$ cat src/rtl/imem_pkg.sv
// Shared constants and types for the instruction-memory loader.
// Loader FSM states and sticky error codes live here.
package imem_pkg;

  localparam int unsigned ADDR_W         = 9;
  localparam int unsigned DATA_W         = 33;
  localparam int unsigned BYTES_PER_WORD = 5;

  typedef enum logic [2:0] {
    StIdle,
    StLenLo,
    StLenHi,
    StData,
    StWrite,
    StCsum,
    StDone,
    StError
  } loader_state_e;

  typedef enum logic [1:0] {
    ERR_NONE    = 2'd0,
    ERR_LEN     = 2'd1,
    ERR_CSUM    = 2'd2,
    ERR_TIMEOUT = 2'd3
  } err_code_e;

endpackage

$ cat src/rtl/imem_word_assembler.sv
// Little-endian byte shift-in for one instruction word; word_ready marks
// the handshake of the final byte so the completed word is visible next cycle.
module imem_word_assembler #(
  parameter int unsigned DATA_W         = imem_pkg::DATA_W,
  parameter int unsigned BYTES_PER_WORD = imem_pkg::BYTES_PER_WORD
) (
  input  logic              clk,
  input  logic              rst,
  input  logic              clear,
  input  logic              shift,
  input  logic [7:0]        byte_in,
  output logic [DATA_W-1:0] word,
  output logic              word_ready
);
  import imem_pkg::*;

  localparam int unsigned SrW  = 8 * BYTES_PER_WORD;
  localparam int unsigned CntW = $clog2(BYTES_PER_WORD);
  localparam logic [CntW-1:0] LastIdx = CntW'(BYTES_PER_WORD - 1);

  logic [SrW-1:0]  sr_q;
  logic [CntW-1:0] cnt_q;

  assign word_ready = shift && (cnt_q == LastIdx);
  // Upper pad bits of the final byte fall outside the word and are dropped.
  assign word       = sr_q[DATA_W-1:0];

  always_ff @(posedge clk or negedge rst) begin
    if (!rst) begin
      sr_q  <= '0;
      cnt_q <= '0;
    end else if (clear) begin
      cnt_q <= '0;
    end else if (shift) begin
      sr_q  <= {byte_in, sr_q[SrW-1:8]};
      cnt_q <= word_ready ? '0 : cnt_q + 1'b1;
    end
  end

endmodule

$ cat src/rtl/imem_loader.sv
// Framed byte-stream loader for instruction memory: length, data words, XOR
// checksum. Holds the CPU while loading and reports sticky done/error status.
module imem_loader #(
  parameter int unsigned ADDR_W         = imem_pkg::ADDR_W,
  parameter int unsigned DATA_W         = imem_pkg::DATA_W,
  parameter int unsigned BYTES_PER_WORD = imem_pkg::BYTES_PER_WORD,
  parameter int unsigned TIMEOUT_CYC    = 1000000
) (
  input  logic              clk,
  input  logic              rst,
  input  logic              start,
  input  logic [7:0]        rx_data,
  input  logic              rx_valid,
  output logic              rx_ready,
  output logic              mem_wren,
  output logic [ADDR_W-1:0] mem_addr,
  output logic [DATA_W-1:0] mem_data,
  output logic              cpu_hold,
  output logic              busy,
  output logic              done,
  output logic [1:0]        err_code,
  output logic [ADDR_W:0]   words_loaded
);
  import imem_pkg::*;

  localparam int unsigned TmoW = $clog2(TIMEOUT_CYC + 1);
  localparam int unsigned CntW = ADDR_W + 1;

  loader_state_e   state_q, state_d;
  err_code_e       err_q, err_d;
  logic [15:0]     len_q, len_d, len_full;
  logic [7:0]      csum_q, csum_d;
  logic [TmoW-1:0] tmo_q, tmo_d;
  logic [CntW-1:0] words_q, words_d;
  logic [ADDR_W-1:0] addr_q, addr_d;
  logic            hold_q, hold_d, busy_q, busy_d, done_q, done_d;
  logic            accept, start_frame, word_ready, len_bad;

  assign rx_ready = state_q inside {StLenLo, StLenHi, StData, StCsum};
  assign accept   = rx_valid && rx_ready;
  assign len_full = {rx_data, len_q[7:0]};
  assign len_bad  = (len_full == 16'd0) || (32'(len_full) > (32'd1 << ADDR_W));

  imem_word_assembler #(
    .DATA_W        (DATA_W),
    .BYTES_PER_WORD(BYTES_PER_WORD)
  ) u_asm (
    .clk       (clk),
    .rst       (rst),
    .clear     (start_frame),
    .shift     (accept && (state_q == StData)),
    .byte_in   (rx_data),
    .word      (mem_data),
    .word_ready(word_ready)
  );

  always_comb begin
    state_d     = state_q;
    err_d       = err_q;
    len_d       = len_q;
    csum_d      = csum_q;
    tmo_d       = tmo_q;
    words_d     = words_q;
    addr_d      = addr_q;
    start_frame = 1'b0;

    // Idle-cycle watchdog for every state that waits on the host link.
    if (rx_ready) begin
      if (accept) begin
        tmo_d = '0;
      end else if (tmo_q == TmoW'(TIMEOUT_CYC - 1)) begin
        state_d = StError;
        err_d   = ERR_TIMEOUT;
      end else begin
        tmo_d = tmo_q + 1'b1;
      end
    end

    unique case (state_q)
      StIdle, StDone, StError: begin
        if (start) begin
          start_frame = 1'b1;
          state_d     = StLenLo;
          err_d       = ERR_NONE;
          words_d     = '0;
          addr_d      = '0;
          csum_d      = '0;
          tmo_d       = '0;
        end
      end
      StLenLo: begin
        if (accept) begin
          len_d   = {8'h00, rx_data};
          csum_d  = csum_q ^ rx_data;
          state_d = StLenHi;
        end
      end
      StLenHi: begin
        if (accept) begin
          len_d  = len_full;
          csum_d = csum_q ^ rx_data;
          if (len_bad) begin
            state_d = StError;
            err_d   = ERR_LEN;
          end else begin
            state_d = StData;
          end
        end
      end
      StData: begin
        if (accept) begin
          csum_d = csum_q ^ rx_data;
          if (word_ready) begin
            state_d = StWrite;
            addr_d  = words_q[ADDR_W-1:0];
          end
        end
      end
      StWrite: begin
        words_d = words_q + 1'b1;
        state_d = (32'(words_d) == 32'(len_q)) ? StCsum : StData;
      end
      StCsum: begin
        if (accept) begin
          if (rx_data == csum_q) begin
            state_d = StDone;
          end else begin
            state_d = StError;
            err_d   = ERR_CSUM;
          end
        end
      end
      default: state_d = StIdle;
    endcase

    hold_d = state_d inside {StLenLo, StLenHi, StData, StWrite, StCsum, StError};
    busy_d = state_d inside {StLenLo, StLenHi, StData, StWrite, StCsum};
    done_d = (state_d == StDone);
  end

  always_ff @(posedge clk or negedge rst) begin
    if (!rst) begin
      state_q <= StIdle;
      err_q   <= ERR_NONE;
      len_q   <= '0;
      csum_q  <= '0;
      tmo_q   <= '0;
      words_q <= '0;
      addr_q  <= '0;
      hold_q  <= 1'b0;
      busy_q  <= 1'b0;
      done_q  <= 1'b0;
    end else begin
      state_q <= state_d;
      err_q   <= err_d;
      len_q   <= len_d;
      csum_q  <= csum_d;
      tmo_q   <= tmo_d;
      words_q <= words_d;
      addr_q  <= addr_d;
      hold_q  <= hold_d;
      busy_q  <= busy_d;
      done_q  <= done_d;
    end
  end

  assign mem_wren     = (state_q == StWrite);
  assign mem_addr     = addr_q;
  assign cpu_hold     = hold_q;
  assign busy         = busy_q;
  assign done         = done_q;
  assign err_code     = err_q;
  assign words_loaded = words_q;

endmodule

$ cat config.mk
export PLATFORM = ihp-sg13g2
export DESIGN_NAME = imem_loader
export DESIGN_NICKNAME = d
export VERILOG_FILES = /design/src/rtl/imem_pkg.sv /design/src/rtl/imem_word_assembler.sv /design/src/rtl/imem_loader.sv
export SDC_FILE = /design/constraint.sdc
export NUM_CORES = 1
export LEC_CHECK = 0
export BUFFER_PORTS_ARGS = -buffer_cell sg13g2_buf_2
export CORE_ASPECT_RATIO = 0.75
export CORE_UTILIZATION = 53
export CTS_CLUSTER_DIAMETER = 50
export CTS_CLUSTER_SIZE = 8
export DETAILED_ROUTE_END_ITERATION = 12
export GPL_TIMING_DRIVEN = 0
export PLACE_DENSITY = 0.79
export SYNTH_ARGS = -nofsm -noshare
export SYNTH_HDL_FRONTEND = slang
export SYNTH_SLANG_ARGS = --single-unit
$ cat constraint.sdc
create_clock -name clk -period 1.5 [get_ports clk]
set_input_delay 0.15 -clock clk [delete_from_list [all_inputs] [get_ports clk]]
set_output_delay 0.15 -clock clk [all_outputs]
set_load 0.005 [all_outputs]
---- After elaboration in Yosys (flattened, before gate mapping) ----
Cells that the tools add are included.
W data, S select, Z words.
storage, ports and cells
  register bits ........................... 114
  output and inout bits ................... 59
operators by class
  $add $sub $neg .......................... 3
  $lt $le $gt $ge ......................... 1
  eq/ne operators ......................... 24
  multiplexer cells ....................... 44
  bitwise logic cells ..................... 3
  reduce and logical (&&, ||, !) cells .... 22
operator list
  operator                 number
  $mux W20                 5
  $mux W3                  14
  $mux W16                 2
  $pmux W16 S2             1
  $eq A3 B3 Y1 const B     9
  $mux W9                  3
  $add A20 B1 Y20 const B  1
  $eq A20 B20 Y1 const B   1
  $pmux W10 S2             1
  $pmux W3 S6              1
  $pmux W9 S2              1
  $eq A10 B16 Y1           1
  $gt A16 B10 Y1 const B   1
  $logic_not A16 Y1        1
  $mux W2                  8
  $mux W8                  2
  $pmux W8 S2              1
  $eq A3 B2 Y1 const B     4
  $add A10 B1 Y10 const B  1
  $mux W10                 1
  $reduce_bool A2 Y1       5
  $reduce_and A3 Y1        3
  $eq A8 B8 Y1             1
  $ne A2 B2 Y1 const B     4
  other kinds (16)         25

---- Logic depth before layout (Yosys ltp) ----
Gate-level depths: netlist of run 1.
  depth after elaboration ................. 10
  depth in mapped cells ................... 10
  depth with buffers taken out ............ 7

---- Hierarchy ----
A second synthesis of run 1 with hierarchy kept.
unflattened totals
  cell total of the unflattened synthesis .. 630
  area total of the unflattened synthesis .. 10907.7 sq um
by module, submodules not included
  module               instances  cells an instance  area an instance (sq um)  sequential area each (sq um)
  imem_loader          1          494                7589.1                    3478.2
  imem_word_assembler  1          136                3318.5                    2106.5

---- Least setup slack after synthesis of run 1 ----
No wires, ideal clock.
  kind .................................... register to register
  start ................................... register tmo_q[0]
  end ..................................... register tmo_q[18]
  library setup time ...................... 0.122 ns
  arrival time ............................ 1.251 ns
  data required time ...................... 1.378 ns
  path slack .............................. 0.127 ns
  stages on the path, launching flop included .. 9
  buffers on the path ..................... 2
  period minus slack after synthesis ...... 1.373 ns
  cells stage by stage .................... dfrbpq_1 and4_2 and3_1 buf_8 and4_1 buf_8 nand3_1 nor3_2 mux2_1
on the way
  cells in the longest elaborated chain, start to end .. 6
  elaborated cells on any way between the ends .. 7
ends and longest elaborated chain
  what                                                      line                                  RTL
  from (decl)                                               imem_loader.sv:33                     logic [TmoW-1:0] tmo_q, tmo_d;
  from (signal assigned)                                    imem_loader.sv:158                    tmo_q <= tmo_d;
  $add A20 B1 Y20 / $eq A20 B20 Y1 (equally long branches)  imem_loader.sv:75, imem_loader.sv:71
  $mux W20 *                                                imem_loader.sv:71                     end else if (tmo_q == TmoW'(TIMEOUT_CYC - 1)) begin
  $mux W20 *                                                imem_loader.sv:69                     if (accept) begin
  $mux W20 *                                                imem_loader.sv:68                     if (rx_ready) begin
  $mux W20                                                  imem_loader.sv:81                     if (start) begin
  $mux W20 *                                                imem_loader.sv:79                     unique case (state_q)
  net tmo_d[18]                                             imem_loader.sv:33
Mark *: on every way through the listed nets, which the timed path passes. The rest lies on a longest branch.
A chain may end at the register's enable or synchronous reset.

---- Worst setup path after layout of run 1 ----
  start ................................... register state_q[2]
  end ..................................... register addr_q[5], in the netlist mem_addr[5]
on the way
  cells in the longest elaborated chain, start to end .. 7
  elaborated cells on any way between the ends .. 18
ends and longest elaborated chain
  what                                  line                       RTL
  from (decl)                           imem_loader.sv:29          loader_state_e state_q, state_d;
  from (signal assigned)                imem_loader.sv:143         state_q <= StIdle;
  from (signal assigned)                imem_loader.sv:154         state_q <= state_d;
  $eq A3 B1 Y1 (tied with other cells)  imem_loader.sv:39          assign rx_ready = state_q inside {StLenLo, StLenHi, StData, StCsum};
  $reduce_bool A4 Y1                    imem_loader.sv:39
  $logic_and A1 B1 Y1                   imem_loader.sv:40          assign accept = rx_valid && rx_ready;
  $logic_and A1 B1 Y1                   imem_loader.sv:51          .shift (accept && (state_q == StData)),
  $logic_and A1 B1 Y1                   imem_word_assembler.sv:24  assign word_ready = shift && (cnt_q == LastIdx);
  $ne A2 B1 Y1 (no line)                -
  $reduce_and A4 Y1 (no line)           -
  to (signal assigned)                  imem_loader.sv:160         addr_q <= addr_d;
  to (decl)                             imem_loader.sv:35          logic [ADDR_W-1:0] addr_q, addr_d;
Several ways; a longest one is shown, not always the timed one.

==> run metrics, run 1 <==
number of buffers created by CTS=49; gpl congestion=0.4815; drt total wl=22420 um; largest net degree at the start of global routing=17; post-synth top area cell=dfrbpq_1; setup violators final=0; Slew Limit Headroom=82.08%; nets=807; Metal2 usage=24.99%; Metal4 usage=0.2176%; Clock Power Share=about a third; die area=around 32000 um^2; Syn Nets=626; Synth Instances=approximately 600; GRT overflow=0; CTS Sinks=114; Max IR drop VDD=0.01694 V; hold_ws=0.07459 ns; worst setup margin=0.05636 ns; PwrDens=1016 nW/um^2; hold crit path type=input port to register; Max-Cap Viols=0; fin cells=807; Filler cells=889; final hold violations=0; Tot Pwr=between 10 and 15 mW; CP max-delay cell=dfrbpq_2; P_leak=a little over 500 nW; Worst Setup Path Type=register to register; share of layout cells above drive strength 1=20.57%; fmax=692.7 MHz; H-Tree Level Count=5; Max Buffers Root-to-Sink=3; top cells by area, synth=dfrbpq_1, mux2_1, o21ai_1, buf_1, nand2_1; drt drc=0; worst slack, placed=-0.3731 ns; post-synthesis sequential area ratio=52.08%; Via Count=5124; ANT cells=0; worst clock skew=just under 0.007 ns; Final ANT Viol Nets=0; synthesized area per cell=17.47 um^2; Slew Viols, Final=0; DR WL Metal3=roughly 9700 um; clock slew at reported path FFs=0.02 ns; area of the core=19800 um^2; sw power=3.258 mW; initial antenna violation count=0; worst slew pin tran=0.4494 ns; Detailed Routing Iterations Pass 1=4; first-pass GRT wire length=around 35000 um; Most common cell on crit path=buf_2; routed wl Metal4=about 1100 um; crit path max fanout=8; vias in the first global route=5137; initial core utilization=54.17%; CTS root buf=buf_8; Sw Ratio=23.83%; Routed wire per std cell=27.79 um; Min Clock Period, post-route=1.444 ns; multi-input logic area=around 4200 um^2; tapcell count=0; die extent in y=between 150 and 200 um; crit start category=register; Layout Area Growth over Synthesis=25.51%; commonest non-fill, non-tap cells in the layout=buf_1, dfrbpq_1, buf_2; busiest grt layer=Metal2; DP Area=11590 um^2; failing checks=max-fanout violations; most common cell after layout, fill and taps aside=buf_1; Initial DRC Count=approximately 310; status=finished, violations left; Final Cycle Share=96.24%; Reg area=5596 um^2; Logic pwr share=23.0%; critical-path cell list=nand2b_2 > nor2_1 > nand4_1 > and2_1 > buf_4 > buf_1 > buf_2 > buf_2 > o21ai_1; Metal2 WL=11600 um; num rows=32; via/cell ratio=6.349; Top FF cell, synth=dfrbpq_1; worst-skew pair later-pin latency=0.37 ns; Worst path max stage delay=0.20 ns; Pint=around 10 mW; max-fanout violation count=1; Distinct cells, synth=33; total track usage=under 10%; fin area=about 13000 um^2; register share of total power=44.6%; placed insts=718; Yosys warning count=1; Port Buf Inserts=slightly above 60; CP arrival=1.68 ns; crit end category=register; Die W=199.3 um; # hold bufs at CTS=0; Worst Path Buf+Inv=4; post-synth top area share=52.08%; IO Pins=71; CTS tree=done; delay-heaviest family, CP=simple AND/OR/NAND/NOR gates; Synth Register Bits=114; Mapped Area=roughly 11000 um^2; RSZ-0062 raised after global routing=yes; Detailed Place HPWL=~16000 um; Metal3 usage=14.83%; Worst Path Required=1.73 ns
layer usage:
| layer | vias to the layer above | share of wire, % |
|---|---|---|
| Metal1 | 2527 | - |
| Metal2 | 2395 | 52 |
| Metal3 | 200 | 43 |
| Metal4 | 2 | 4.9 |
| Metal5 | - | 0.018 |
path summary, 6_finish.rpt:
path,from,to,slack (ns),cells after the start
hold / removal,rx_data[5],len_q[5],0.07,3
setup / recovery,state_q[2],mem_addr[5],0.06,9
min in group asynchronous,rst,u_asm.sr_q[32],0.13,2
hold reg to reg,mem_addr[1],mem_addr[1],0.28,2
setup reg to reg,state_q[2],mem_addr[5],0.06,9
max in group asynchronous,rst,mem_addr[8],0.39,5
synth_stat cells, drive strengths merged, types with 13 or more instances:
library cell / instances
a21o: 13
a21oi: 15
a22oi: 22
buf: 81
dfrbpq: 114
inv: 35
mux2: 50
nand2: 47
nand2b: 17
nand3: 18
nor2: 43
nor3: 17
o21ai: 55
xnor2: 15
xor2: 20
timing repair:
action                     CTS  global route
gates resized for setup     18            26
cloned                       0             0
setup endpoints to repair   39            72
setup buffers               16            18
pin swaps                    7            18
logic make-up (layout without fill, tap and decap cells):
group | after synthesis | count (layout) | synth area share, %
buffers and inverters | 116 | 309 | 8.696
XOR/XNOR | 35 | 35 | 4.737
AND/OR/NAND/NOR | 192 | 192 | 16.07
multiplexers | 50 | 50 | 8.459
flip-flops | 114 | 114 | 52.08
AO/OA/AOI/OAI | 107 | 107 | 9.957
area by class of cell:
class	count	area share (%)
repair buffers	138	9.233
inverters	35	1.523
clock inverters	14	0.5661
clock buffers	49	11.17
plain buffers	73	4.448
multi-input cells	384	31.49
flip-flops and latches	114	41.57
through the flow:
stage | TNS [ns] | util [%]
finish | 0 | 67.99
global route | -0.08497 | 67.99
CTS | 0 | 67.41
detailed placement | -8.346 | 58.54
global placement | -27.25 | 56.96
floorplan | 0 | -
power by group through the flow:
stage | combinational (mW) | sequential [mW] | clock [mW]
CTS | 3.10 | 6.07 | 4.45
global route | 3.46 | 6.19 | 4.64
detailed placement | 2.99 | 6.08 | 0
finish | 3.14 | 6.10 | 4.43
global placement | 2.77 | 6.05 | 0
floorplan | 2.02 | 5.93 | 0
state kept, by name (all words and copies together), names as in the netlist:
| signal | count |
|---|---|
| tmo_q | 20 |
| csum_q | 8 |
| err_code | 2 |
| u_asm.cnt_q | 3 |
| len_q | 16 |
| done | 1 |
| u_asm.sr_q | 40 |
| state_q | 3 |
| words_loaded | 10 |
| cpu_hold | 1 |
| mem_addr | 9 |
| busy | 1 |
tightest hold or removal path: cells and delay by family:
| kind | cells | cell delay, ns |
|---|---|---|
| AND/OR/NAND/NOR | 1 | 0.07 |
| AO/OA/AOI/OAI | 1 | 0.04 |
| buffers and inverters | 1 | 0.14 |
Power figures use the tool's default switching activity.
==> run 2, diff against run 1 <==
--- a/config.mk
+++ b/config.mk
@@ -5,7 +5,7 @@
 export SDC_FILE = /design/constraint.sdc
 export NUM_CORES = 1
 export LEC_CHECK = 0
-export BUFFER_PORTS_ARGS = -buffer_cell sg13g2_buf_2
+export BUFFER_PORTS_ARGS = -buffer_cell sg13g2_buf_4
 export CORE_ASPECT_RATIO = 0.75
 export CORE_UTILIZATION = 53
 export CTS_CLUSTER_DIAMETER = 50
@@ -15,4 +15,5 @@
 export PLACE_DENSITY = 0.79
 export SYNTH_ARGS = -nofsm -noshare
 export SYNTH_HDL_FRONTEND = slang
+export SYNTH_HIERARCHICAL = 1
 export SYNTH_SLANG_ARGS = --single-unit
==> run 2 against run 1 <==
The run ends with max-fanout violations, negative setup slack unresolved; cell count up 8.7%; hold slack better by 0.044 ns; synthesized cell count up 2.6%; die area up 1.4%; setup slack worse by 0.28 ns; count of clock-buffer cells in the layout unchanged; register-to-register slack worse by 0.28 ns; design area up 10%; clock power about the same.
==> run metrics, run 2 <==
Synth Register Bits=114; CTS tree=done; Tot Pwr=14.21 mW; Mapped Area=10910 um^2; ANT cells=0; commonest non-fill, non-tap cells in the layout=buf_1, dfrbpq_1, buf_4; hold crit path type=input port to register; Slew Viols, Final=0; Slew Limit Headroom=89.10%; HP Start=start; crit end category=register; post-synth top area share=51.20%; leading cell type by number of instances after synthesis=dfrbpq_1; share of layout cells above drive strength 1=about 24%; Routed wire per std cell=28.16 um; Worst Path Required=approximately 1.7 ns; largest net degree at the start of global routing=17; Final ANT Viol Nets=0; Max Buffers Root-to-Sink=3; r2r setup slk=-0.22 ns; Final Cycle Share=114.8%; Yosys warning count=4; crit start category=register; largest registers=u_asm/sr_q x40, tmo_q x20, len_q x16; hold_ws=0.1190 ns; CTS Sinks=114; post-synth top area cell=dfrbpq_1; Port Buf Inserts=69; initial core utilization=54.61%; CTS root buf=buf_8; P_leak=approximately 470 nW; Hold Path End=err_code[0]; DR WL Metal3=9945 um; initial antenna violation count=0; sw power=roughly 3.4 mW; Clock Power Share=about a third; number of buffers created by CTS=49; synthesized area per cell=17.31 um^2; CP arrival=1.97 ns; fin cells=877; RSZ-0062 raised after global routing=yes; vias in the first global route=5507; worst setup margin=-0.2224 ns; routed wl Metal4=1621 um; drt drc=0; via/cell ratio=roughly 6.3; Layout Area Growth over Synthesis=36.01%; H-Tree Level Count=5; fmax=580.6 MHz; Worst Setup Path Type=register to register; r2r startpoint=state_q[1]; Pint=10.84 mW; Syn Nets=642; Detailed Place HPWL=15780 um; max reg flops=40; Max IR drop VDD=between 0.015 and 0.02 V; Biggest register=u_asm/sr_q; final hold violations=0; worst slew pin tran=0.2733 ns; total track usage=10.27%; worst-skew pair later-pin latency=roughly 0.37 ns; placed insts=743; worst clock skew=0.01428 ns; Initial DRC Count=568; Min Clock Period, post-route=1.722 ns; gpl congestion=0.4532; Synth Instances=630; status=finished, violations left; Logic pwr share=between 20% and 30%; nets=877; post-synthesis sequential area ratio=between 50% and 60%; drt total wl=24700 um; top cells by count, synth=dfrbpq_1, nand2_1, o21ai_1; IO Pins=71; die area=31950 um^2; area of the core=19970 um^2; R2R cell count=14; register share of total power=between 40% and 50%; setup violators final=38; max-fanout violation count=1; clock slew at reported path FFs=around 0.030 ns; Distinct cells, synth=34; top cells by area, synth=dfrbpq_1, mux2_1, o21ai_1, nand2_1, buf_1; Top FF cell, synth=dfrbpq_1; first-pass GRT wire length=38220 um; num rows=32; PwrDens=~960 nW/um^2; number of cells on the worst hold path=2; Sw Ratio=23.69%; most common cell after layout, fill and taps aside=buf_1; worst flop-to-flop path endpoint=tmo_q[11]; Via Count=roughly 5.5k; Detailed Routing Iterations Pass 1=5; die extent in y=159.2 um; Max-Cap Viols=0; failing checks=max-fanout violations, negative setup slack; crit path max fanout=4; GRT overflow=0; setup TNS=-3.176 ns; Die W=200.7 um; tapcell count=0; Metal2 WL=13050 um
[run 2: cell types whose count changed after synthesis, moves of 6 or more]
cell	delta
a22oi_1	-9
and2_1	+9
inv_1	-17
nand2_1	+19
nor2b_1	+6
o21ai_1	+10
[run 2: worst max-delay path, stage by stage (launching register included)]
cell,delay (ns)
dfrbpq_2,0.20
buf_1,0.09
buf_1,0.09
and2_1,0.08
buf_4,0.08
nor4_2,0.16
buf_2,0.14
buf_1,0.09
buf_2,0.10
nand3_1,0.10
nor2b_1,0.13
buf_1,0.12
nand2_1,0.07
xor2_1,0.10
nor2_1,0.06
[run 2: kinds of logic after synthesis]
| group | Yosys count | synth area share, % |
|---|---|---|
| multiplexers | 51 | 8.483 |
| AO/OA/AOI/OAI | 112 | 10.14 |
| flip-flops | 114 | 51.20 |
| buffers and inverters | 100 | 8.117 |
| XOR/XNOR | 33 | 4.391 |
| AND/OR/NAND/NOR | 220 | 17.67 |
[run 2: layout make-up]
class	count	area (um^2)
repair buffers	190	2221
multi-input cells	416	4540
plain buffers	76	782.0
clock inverters	14	76.20
inverters	18	117.9
fillers	791	5137
clock buffers	49	1504
flip-flops and latches	114	5596
[run 2: metal layers]
layer	GRT usage (%)	vias up	share of wire, %
Metal4	0.5724	4	6.6
Metal1	-	2704	-
Metal3	14.82	260	40
Metal5	0.1001	-	0.33
Metal2	26.75	2570	53
[run 2: worst max-delay path by stage]
stage,from,endpoint,cells past startpoint
2_1_floorplan,state_q[1],cpu_hold,13
3_3_place_gp,rx_valid,cpu_hold,13
3_5_place_dp,rx_valid,cpu_hold,15
4_1_cts,state_q[1],cpu_hold,13
5_1_grt,state_q[1],err_code[1],12
6_report,state_q[1],tmo_q[11],14
[run 2: metrics by stage]
step,area [um^2],setup WS [ns],utilization (%)
final,14840,-0.2224,74.28
after global routing,14840,-0.3002,74.28
after CTS,14580,-0.1119,72.98
after detailed placement,12310,-0.6500,61.66
after global placement,12000,-0.3614,60.06
after floorplan,10990,-0.04344,-
[run 2: repair_timing]
item / 4_1_cts / 5_1_grt
endpoints found under the hold margin: 8 / 0
hold buffers: 8 / 0
resized for setup: 53 / 32
endpoints found under the setup margin: 77 / 75
setup buffers: 49 / 31
pin swaps: 25 / 32
[run 2: power groups by stage]
stage                     clock network, mW  registers [mW]  logic, mW
after global routing                   4.64            6.18       4.01
final                                  4.45            6.09       3.67
after floorplan                           0            5.90       2.04
after CTS                              4.46            6.06       3.51
after global placement                    0            6.01       3.04
after detailed placement                  0            6.06       3.24
